File: src/rtl/cim_seq_ctrl.sv
// rtl/cim_seq_ctrl.sv - instruction sequencer issuing into the CIM pipeline
module cim_seq_ctrl #(
    parameter int IW      = 16,
    parameter int AW      = 8,
    parameter int CIM_CYC = 4
) (
    input  logic          clk,
    input  logic          rst,
    input  logic          start,
    input  logic [AW-1:0] start_pc,
    input  logic          hold,
    output logic [AW-1:0] pc,
    input  logic [IW-1:0] instr_in,
    output logic          issue_valid,
    output logic [IW-1:0] issue_instr,
    output logic          slide_en,
    output logic          busy,
    output logic          done
);
    localparam int OW = (CIM_CYC > 2) ? $clog2(CIM_CYC) : 1;
    localparam logic [OW-1:0] OCC_INIT = OW'(CIM_CYC - 1);
    localparam logic [2:0] OP_CIM  = 3'b011;
    localparam logic [2:0] OP_HALT = 3'b111;

    typedef enum logic [1:0] {
        S_IDLE  = 2'd0,
        S_FETCH = 2'd1,
        S_EXEC  = 2'd2,
        S_CIM_WAIT = 2'd3
    } state_t;

    state_t        state, state_n;
    logic [AW-1:0] pc_n;
    logic          issue_valid_n, slide_en_n, busy_n, done_n;
    logic [IW-1:0] issue_instr_n;
    logic [2:0]    rep, rep_n;
    logic [OW-1:0] occ, occ_n;
    logic [IW-1:0] cim_instr, cim_instr_n;
    logic [2:0]    opcode;

    assign opcode = instr_in[IW-1 -: 3];

    always_ff @(posedge clk or posedge rst) begin
        if (rst) begin
            state       <= S_IDLE;
            pc          <= '0;
            issue_valid <= 1'b0;
            issue_instr <= '0;
            slide_en    <= 1'b0;
            busy        <= 1'b0;
            done        <= 1'b0;
            rep         <= '0;
            occ         <= '0;
            cim_instr   <= '0;
        end else begin
            state       <= state_n;
            pc          <= pc_n;
            issue_valid <= issue_valid_n;
            issue_instr <= issue_instr_n;
            slide_en    <= slide_en_n;
            busy        <= busy_n;
            done        <= done_n;
            rep         <= rep_n;
            occ         <= occ_n;
            cim_instr   <= cim_instr_n;
        end
    end

    always_comb begin
        state_n       = state;
        pc_n          = pc;
        issue_valid_n = 1'b0;
        issue_instr_n = issue_instr;
        slide_en_n    = 1'b0;
        busy_n        = busy;
        done_n        = 1'b0;
        rep_n         = rep;
        occ_n         = occ;
        cim_instr_n   = cim_instr;
        case (state)
            S_IDLE: begin
                if (start) begin
                    pc_n    = start_pc;
                    busy_n  = 1'b1;
                    state_n = S_FETCH;
                end
            end
            S_FETCH: state_n = S_EXEC;
            S_EXEC: begin
                // pc is frozen under hold, so instr_in stays valid for the retry
                if (!hold) begin
                    if (opcode == OP_HALT) begin
                        done_n  = 1'b1;
                        busy_n  = 1'b0;
                        state_n = S_IDLE;
                    end else begin
                        issue_valid_n = 1'b1;
                        issue_instr_n = instr_in;
                        pc_n          = pc + AW'(1);
                        if (opcode == OP_CIM) begin
                            rep_n       = instr_in[IW-4 -: 3];
                            occ_n       = OCC_INIT;
                            cim_instr_n = instr_in;
                            state_n     = S_CIM_WAIT;
                        end else begin
                            state_n = S_FETCH;
                        end
                    end
                end
            end
            S_CIM_WAIT: begin
                // occupancy counts down regardless of hold; only the reissue waits
                if (occ != '0) begin
                    occ_n = occ - OW'(1);
                end else if (rep == '0) begin
                    state_n = S_FETCH;
                end else if (!hold) begin
                    issue_valid_n = 1'b1;
                    issue_instr_n = cim_instr;
                    slide_en_n    = 1'b1;
                    rep_n         = rep - 3'd1;
                    occ_n         = OCC_INIT;
                end
            end
            default: state_n = S_IDLE;
        endcase
    end
endmodule

File: config.mk
export PLATFORM = asap7
export DESIGN_NAME = cim_seq_ctrl
export DESIGN_NICKNAME = d
export VERILOG_FILES = /design/src/rtl/cim_seq_ctrl.sv
export SDC_FILE = /design/constraint.sdc
export NUM_CORES = 1
export LEC_CHECK = 0
export BUFFER_PORTS_ARGS = -buffer_cell BUFx2_ASAP7_75t_R
export CAP_MARGIN = 20
export CORE_UTILIZATION = 57
export CORNER = WC
export DETAILED_ROUTE_END_ITERATION = 8
export PLACE_DENSITY = 0.88
export SLEW_MARGIN = 20
export SYNTH_ARGS = -nofsm -noshare
export SYNTH_HDL_FRONTEND = slang
export SYNTH_SLANG_ARGS = --single-unit
File: constraint.sdc
# times in ps, capacitances in fF
create_clock -name clk -period 430 [get_ports clk]
set_input_delay 0 -clock clk [delete_from_list [all_inputs] [get_ports clk]]
set_output_delay 0 -clock clk [all_outputs]
set_load 1 [all_outputs]
==> impl_metrics.ini, run 1 <==
[run_status]
run_status = complete, no violations

[floorplanning]
ios = 56
die_w_um = 10.60
core_um2 = 71.41
die-area_um2 = 112.4
rows = 31
start_util_pct = 59.09
fp.dieH_um = 10.60

[synth]
yosys-top-cells-count = DFFASRHQNx1 (51), INVx1 (39), NAND2x1 (39)
avgSynthCellArea_um2 = 0.1411
ys_warn_count = 1
ys_ff_latch = 51
synth_top_area_cell = DFFASRHQNx1
syn-cell-area_um2 = 42.20
synthArstFlopShare_pct = 100.0
ys_seq_area_share_pct = 45.82
synth.distinct_cells = 29
yosys.area.top_type_share_pct = 45.82
synth_area_leaders = DFFASRHQNx1 (46%), NAND2x1 (8.1%), OA21x2 (7.7%)
yosys_most_used_dff = DFFASRHQNx1
synthCells = 299
synth_most_common_cell = DFFASRHQNx1

[cts]
cts_num_sinks = 51
clk_pin_slew_worst_paths_ps = 77
htree_levels = 2
clockBufferDepth = 2
cts_tree = built
numCtsBuffers = 5
root_buffer = BUFx2
clock_latency_ps = 87

[setup_path]
critPathLaunchType = register
cp.depth = 6
path_max_fanout = 29
r2r_slack_ps = 7
crit_top_cell = BUFx2
cp.arrival_ps = 484
r2r_end = cim_instr[11]
crit_buf_inv = 3
rr_startpoint = state[1]
cpMaxStageDelayCell = DFFASRHQNx1
endpoint_kind = register
critPathRequiredTime_ps = 492
endpoint = cim_instr[11]
cpPeakStageDelay_ps = 114
cp_top_family = buffers and inverters
crit_chain = BUFx2 > OR5x1 > BUFx6f > NAND2x1 > OA21x2 > BUFx2
worst-setup-path-type = register to register
r2r_cells = 6
cp-startpoint = state[1]

[sta]
slew_viol_final = 0
period_minus_slack_ps = 422.6
timing.final.crit_share_pct = 98.28
fmax_mhz = 2366
maxSlewHeadroom_pct = 33.90
skew_ps = 9.949
tns_ps = 0
setup_viol = 0
worstMarginPinSlew_ps = 211.5
grt_setup_unrepaired = false
hold_viol = 0

[power_and_ir_drop]
seq_power_share_pct = 34.8
swShare_pct = 37.60
ir_worst_vdd_mv = 3.183
combinationalPowerShare_pct = 55.8
cellLeakagePower_nw = 516.6
power_per_cell_area_nw_per_um2 = 10930
intPower_mw = 0.3813
p_sw_mw = 0.2301
clkPwrFrac_pct = 9.4

[drt]
firstDrtPassIters = 4
routed_via_density = 6.519
wl_m3_um = 443
postRouteAntennaNets = 0
vias = 3520
drtIter0Drc = 120
wl_m4_um = 123
wl_per_cell_um = 1.648
drcViolationCount = 0
m2_length_um = 296
finalWirelength_um = 890

[cells_and_area]
fillers = 311
area_growth_pct = 32.62
nNetsFinal = 505
layout-drive-gt1-share_pct = 46.44
post-route-util_pct = 78.36
antennaDiodeCount = 0

[job]
max-cap-violations = 0

[min_path]
hold_path.class = primary input to async pin

[global_routing]
grt_use_total_pct = 9.949
grt.overflow.total = 0
grt_first_pass_wirelength_um = 1463
grt_start_max_net_pins = 33
grt_pass1_vias = 3249

[placed_design]
dp.final_hpwl_um = 590.5
portBuffers = 55
place.gp.congestion = 0.5419
==> stage by stage <==
step | power, mW | instances | hold WS [ps] | instance area [um^2] | setup slack, ps
detailed placement | 0.5247 | 458 | 33.38 | 49.67 | 14.47
global placement | 0.5186 | 458 | 33.75 | 49.67 | 19.37
finish | 0.6119 | 540 | 2.482 | 55.96 | 7.406
global route | 0.6339 | 540 | 3.199 | 55.96 | 1.881
CTS | 0.6060 | 538 | 0.1464 | 55.74 | 2.409
floorplan | 0.4709 | 349 | 6.368 | 44.38 | 26.86
==> power by group through the flow <==
stage | Clock, mW | Sequential [mW] | Combinational [mW]
final | 0.0574 | 0.213 | 0.342
after floorplan | 0 | 0.213 | 0.257
after CTS | 0.0582 | 0.212 | 0.335
after detailed placement | 0 | 0.216 | 0.309
after global placement | 0 | 0.214 | 0.304
after global routing | 0.0611 | 0.215 | 0.358
==> sequential cells by signal, summed over array words and instances (netlist names) <==
register / flops
cim_instr: 16
issue_instr: 16
pc: 8
rep: 3
occ: 2
state: 2
busy: 1
done: 1
issue_valid: 1
slide_en: 1
==> worst register-to-register path, delay by kind of cell (launching register included) <==
kind,cells,stage delay [ps]
buf+inv,3,139
flops,1,114
simple gates,2,109
compound gates,1,35
==> repair_timing <==
action,in CTS,in global routing
endpoints found under the hold margin,77,1
setup buffers,0,1
hold buffers,72,1
endpoints found under the setup margin,1,11
gates resized for setup,1,2
==> area by class of cell <==
cell class	instances	area (um^2)	area share (%)
timing repair buffer	147	10.95	19.57
tie	51	2.231	3.986
sequential	51	19.33	34.55
inverter	39	1.735	3.101
multi-input combinational	182	19.10	34.13
clock inverter	2	0.2333	0.4169
clock buffer	6	0.5686	1.016
tap	62	1.808	3.231
==> how the worst min path moves through the flow <==
stage                           start               to  slack [ps]  cells past startpoint
after floorplan           start_pc[3]            pc[3]           6                      2
after global placement           hold             done          34                      2
after detailed placement         hold             done          33                      2
after CTS                 start_pc[7]            pc[7]         0.1                      4
after global routing      instr_in[0]     cim_instr[0]           3                      5
final                             rst  issue_instr[12]           2                      4
==> cells in the final DEF, fill, tap and decap left out, types with 8 or more instances in the layout <==
| cell | Yosys | routed |
|---|---|---|
| BUFx2 | 22 | 146 |
| DFFASRHQNx1 | 51 | 51 |
| TIEHIx1 | 1 | 51 |
| NAND2x1 | 39 | 38 |
| INVx1 | 39 | 37 |
| OA21x2 | 32 | 32 |
| AO221x1 | 19 | 19 |
| OR2x2 | 16 | 16 |
| OR3x1 | 8 | 8 |
==> per-layer routing <==
| layer | up-vias | GRT usage, % | share of wire [%] |
|---|---|---|---|
| M2 | 1877 | 22.59 | 33 |
| M3 | 286 | 20.62 | 50 |
| M4 | 32 | 3.048 | 14 |
| M7 | - | 0 | 0 |
| M6 | 0 | 0 | 0 |
| M1 | 1325 | - | - |
| M5 | 0 | 2.227 | 3.0 |
==> cell families after synthesis <==
logic type	share of synthesized area (%)
flops	45.82
other cells	0.1037
buf+inv	8.950
compound gates	24.46
simple gates	20.66
Power figures use the tool's default switching activity.
==> run 2, diff against run 1 <==
--- a/config.mk
+++ b/config.mk
@@ -5,6 +5,7 @@
 export SDC_FILE = /design/constraint.sdc
 export NUM_CORES = 1
 export LEC_CHECK = 0
+export ABC_AREA = 1
 export BUFFER_PORTS_ARGS = -buffer_cell BUFx2_ASAP7_75t_R
 export CAP_MARGIN = 20
 export CORE_UTILIZATION = 57
==> run 2 against run 1 <==
Compared with the run above: first-iteration DRC count fell by 61%; synthesized cell count increased by 3.7%; highest routed layer unchanged; register-to-register slack gained 4 ps; utilization rose by 1.1 points; critical path type unchanged; critical path depth unchanged.
==> impl_metrics.ini, run 2 <==
[setup_path]
critPathRequiredTime_ps = 485
cp-startpoint = state[0]
r2r_cells = 6
cp.arrival_ps = 474
worst-setup-path-type = register to register
cpPeakStageDelay_ps = 129
critPathLaunchType = register
cpMaxStageDelayCell = DFFASRHQNx1
rr_startpoint = state[0]
endpoint_kind = register
path_max_fanout = 13
crit_chain = NOR2x1 > AND2x2 > NAND2x2 > BUFx6f > NAND3x1 > OAI21x1

[synth]
syn-cell-area_um2 = 43.32
synth.distinct_cells = 27
synthCells = 310
ys_seq_area_share_pct = 44.63
yosys_most_used_dff = DFFASRHQNx1
ys_warn_count = 1
yosys.area.top_type_share_pct = 44.63
ys_ff_latch = 51
synth_area_leaders = DFFASRHQNx1 (45%), NOR2x1 (9.5%), AO21x1 (7.7%)
avgSynthCellArea_um2 = 0.1397
yosys-top-cells-count = DFFASRHQNx1 (51), INVx1 (47), NOR2x1 (47)
synth_most_common_cell = DFFASRHQNx1
synthArstFlopShare_pct = 100.0
synth_top_area_cell = DFFASRHQNx1

[placed_design]
dpl_cell_area_um2 = 51.16
portBuffers = 55
place_inst = 477
dp.final_hpwl_um = 591.1
pre_cts_ws_ps = 14.31
place.gp.congestion = 0.5438

[sta]
worst_slack_ps = 11.42
worstMarginPinSlew_ps = 140.5
fmax_mhz = 2389
hold_viol = 0
tns_ps = 0
slew_viol_final = 0
setup_viol = 0
skew_ps = 8.903
timing.final.crit_share_pct = 97.34
whs_ps = 8.311
period_minus_slack_ps = 418.6
maxSlewHeadroom_pct = 56.10

[power_and_ir_drop]
p_total_mw = 0.6469
cellLeakagePower_nw = 521.2
power_per_cell_area_nw_per_um2 = 11260
ir_worst_vdd_mv = 3.529

[cts]
root_buffer = BUFx2
cts_num_sinks = 51
htree_levels = 2
clk_pin_slew_worst_paths_ps = 68
clockBufferDepth = 2
cts_tree = built
numCtsBuffers = 5
clock_latency_ps = 86

[min_path]
whs_path_depth = 5
hold_path.class = primary input to register
holdCritStartpoint = hold

[floorplanning]
start_util_pct = 59.90
rows = 31
die_w_um = 10.72
die-area_um2 = 114.9
core_um2 = 72.32
ios = 56
fp.dieH_um = 10.72

[cells_and_area]
nNetsFinal = 524
layout_commonest_cell = BUFx2
final_cell_mix = BUFx2 (141), DFFASRHQNx1 (51), TIEHIx1 (51)
reg_top3 = cim_instr x16, issue_instr x16, pc x8
area_growth_pct = 32.62
antennaDiodeCount = 0
fin_area_um2 = 57.45
layout-drive-gt1-share_pct = 36.22
post-route-util_pct = 79.44
fin_cells = 559

[global_routing]
grt_pass1_vias = 3263
grt.overflow.total = 0
grt_use_total_pct = 9.773
grt_start_max_net_pins = 33
grt_first_pass_wirelength_um = 1455

[drt]
drtIter0Drc = 47
postRouteAntennaNets = 0
wl_per_cell_um = 1.531
finalWirelength_um = 856
vias = 3353
firstDrtPassIters = 2
routed_via_density = 5.998
drcViolationCount = 0

[run_status]
run_status = complete, no violations

[job]
max-cap-violations = 0
## run 2: cell count changes in the layout (fill, tap and decap cells not counted), sizes merged, moves of 7 or more
cell	change
NOR2	+42
AO21	+31
OAI21	+26
OA21	-20
AO221	-19
NAND2	-19
NAND3	+18
OR2	-16
INV	+9
AOI21	+8
OR3	-7
## run 2: cells by family (layout without fill, tap and decap cells)
kind of cell,count (synthesis),count (layout),synth area share (%)
and+or+nand+nor,102,102,24.34
xor gates and xnor gates,1,1,0.3702
AOI/OAI and AO/OA,93,93,22.25
buffers and inverters,62,199,8.314
DFF,51,51,44.63
other,1,51,0.1010
## run 2: routing by layer
metal,routed length (um),global-route usage (%),up-vias
M5,32,2.851,0
M4,110,3.173,26
M2,275,20.86,1794
M3,438,20.70,227
M6,0,0,0
M7,0,0,-
M1,-,-,1306
## run 2: timing repair
action | in CTS | in global routing
hold buffers | 72 | 0
resized for setup | 0 | 3
setup endpoints to repair | 0 | 22
setup buffers | 0 | 2
endpoints found under the hold margin | 65 | 0
## run 2: final cells by class
class	instances	area, um^2
fill	331	14.87
inverter	49	2.231
clock inverter	1	0.08748
tap	62	1.808
tie	51	2.231
sequential	51	19.33
clock buffer	7	0.7144
timing repair buffer	142	10.64
multi-input combinational	196	20.40
## run 2: critical path: cells and delay by family, from the launching register on
kind / cells / cell delay, ps
buffers and inverters: 1 / 54
AO/OA/AOI/OAI: 1 / 16
AND/OR/NAND/NOR: 4 / 183
flip-flops: 1 / 129
## run 2: final timing paths
| kind | endpoint | slack [ps] |
|---|---|---|
| worst max-delay path | issue_instr[11] | 11 |
| worst min-delay path | done | 8 |
| worst max register to register | issue_instr[11] | 11 |
| worst min register to register | cim_instr[13] | 80 |
| max in group asynchronous | issue_instr[7] | 366 |
| min in group asynchronous | rep[1] | 13 |
## run 2: power breakdown
group | internal, mW | switching [mW]
sequential | 0.187 | 0.0330
combinational | 0.169 | 0.201
clock | 0.0227 | 0.0338
==> run 3, diff against run 2 <==
--- a/config.mk
+++ b/config.mk
@@ -8,10 +8,10 @@
 export ABC_AREA = 1
 export BUFFER_PORTS_ARGS = -buffer_cell BUFx2_ASAP7_75t_R
 export CAP_MARGIN = 20
-export CORE_UTILIZATION = 57
+export CORE_UTILIZATION = 40
 export CORNER = WC
 export DETAILED_ROUTE_END_ITERATION = 8
-export PLACE_DENSITY = 0.88
+export PLACE_DENSITY = 0.68
 export SLEW_MARGIN = 20
 export SYNTH_ARGS = -nofsm -noshare
 export SYNTH_HDL_FRONTEND = slang
==> run 3 against run 2 <==
Compared with the run above: final area hardly changed; sequential cell count unchanged; worst setup slack gained 6.6 ps; utilization shrank 25 points; combinational power up 1%; sequential power barely moved; clock power is 19% lower; die area rose by 34%; largest power group unchanged; sequential share of layout area hardly changed; non-clock buffer count is 3 lower; power decreased by 1.4%; largest cell class unchanged.
==> impl_metrics.ini, run 3 (same netlist as run 2, synthesis figures left out) <==
[sta]
worst_slack_ps = 18.06
timing.final.crit_share_pct = 95.80
worstMarginPinSlew_ps = 132.5
fmax_mhz = 2428
skew_ps = 8.691
period_minus_slack_ps = 411.9
setup_viol = 0
slew_viol_final = 0
tns_ps = 0
maxSlewHeadroom_pct = 58.58
hold_viol = 0
grt_setup_unrepaired = false

[drt]
finalWirelength_um = 797
postRouteAntennaNets = 0
wl_m4_um = 72
vias = 3126
wl_per_cell_um = 1.401
firstDrtPassIters = 3
wl_m3_um = 405
drtIter0Drc = 40
m2_length_um = 298
routed.top_layer = M5
routed_via_density = 5.494
drcViolationCount = 0

[cells_and_area]
layout-drive-gt1-share_pct = 35.50
reg_top3 = cim_instr x16, issue_instr x16, pc x8
antennaDiodeCount = 0
fin_area_um2 = 57.40
post-route-util_pct = 53.96
fin_cells = 569
nNetsFinal = 521
final_cell_mix = BUFx2 (137), DFFASRHQNx1 (51), TIEHIx1 (51)
layout_commonest_cell = BUFx2
fillers = 583
area_growth_pct = 32.51

[setup_path]
endpoint_kind = register
critPathRequiredTime_ps = 492
worst-setup-path-type = register to register
rr_startpoint = state[0]
cp.arrival_ps = 474
critPathLaunchType = register
path_max_fanout = 10
cp-startpoint = state[0]
r2r_slack_ps = 18

[min_path]
hold_path.class = primary input to register
holdCritStartpoint = start

[cts]
clk_pin_slew_worst_paths_ps = 67
numCtsBuffers = 5
cts_num_sinks = 51
clock_latency_ps = 85
htree_levels = 2
cts.repair.resized = 0
root_buffer = BUFx2
cts_tree = built
clockBufferDepth = 2

[placed_design]
dp.final_hpwl_um = 579.1
portBuffers = 55
pre_cts_ws_ps = -2.300
place_inst = 489
place.gp.congestion = 0.5500
dpl_cell_area_um2 = 51.48

[global_routing]
grt_pass1_vias = 3139
grt_use_total_pct = 6.699
grt_start_max_net_pins = 35
grt_first_pass_wirelength_um = 1377
grt.overflow.total = 0

[floorplanning]
fp.dieH_um = 12.41
die_w_um = 12.41
start_util_pct = 40.72
ios = 56
die-area_um2 = 153.9
core_um2 = 106.4
rows = 38

[power_and_ir_drop]
combinationalPowerShare_pct = 58.6
power_per_cell_area_nw_per_um2 = 11110
intPower_mw = 0.3734
ir_worst_vdd_mv = 3.900
swShare_pct = 41.35
clkPwrFrac_pct = 7.2
seq_power_share_pct = 34.2
p_sw_mw = 0.2637
cellLeakagePower_nw = 514.2

[job]
max-cap-violations = 0

[run_status]
run_status = complete, no violations
-- run 3: cell types whose count changed in the layout (fill, tap and decap cells not counted), sizes merged --
cell,before,now
INV,50,51
BUF,149,144
-- run 3: stage by stage --
step                power [mW]  hold WS, ps
floorplan               0.5122        10.59
global placement        0.5675        38.14
detailed placement      0.5720        38.80
CTS                     0.6417       0.9156
global route            0.6699       0.7762
finish                  0.6376        4.477
-- run 3: power groups by stage --
stage | logic [mW] | clock network [mW] | registers (mW)
floorplan | 0.294 | 0 | 0.218
detailed placement | 0.348 | 0 | 0.224
global placement | 0.344 | 0 | 0.223
finish | 0.374 | 0.0456 | 0.218
global route | 0.398 | 0.0501 | 0.222
CTS | 0.376 | 0.0467 | 0.219
-- run 3: path summary, 6_finish.rpt --
check,end,depth (start not counted)
min reg2reg,cim_instr[14],1
min in group asynchronous,cim_instr[10],5
max in group asynchronous,rep[0],5
max,cim_instr[10],8
max reg2reg,cim_instr[10],8
min,state[1],6
-- run 3: layout make-up --
cell class / instances / area [um^2] / share of cell area (%)
Timing Repair Buffer: 139 / 10.53 / 18.34
Clock inverter: 2 / 0.1604 / 0.2794
Sequential cell: 51 / 19.33 / 33.68
Tap cell: 76 / 2.216 / 3.861
Inverter: 49 / 2.231 / 3.886
Clock buffer: 5 / 0.3645 / 0.6350
Tie cell: 51 / 2.231 / 3.886
Multi-Input combinational cell: 196 / 20.34 / 35.43
-- run 3: layer usage --
layer  vias to the layer above  track usage (%)
M7                           -                0
M6                           0                0
M5                           0            1.415
M4                          26            2.368
M3                         125            14.60
M2                        1676            14.19
M1                        1299                -
-- run 3: critical path: stages, from the launching register on --
cell,delay [ps]
DFFASRHQNx1,127
INVx3,27
NOR2x2,29
NAND2x1,40
NOR2x2,47
BUFx6f,48
NOR2x1,18
AO21x1,26
BUFx2,26
-- run 3: what timing repair did --
item                                    in CTS  in global routing
endpoints found under the hold margin       60                  0
setup buffers                                1                  0
endpoints found under the setup margin       1                  0
hold buffers                                72                  0
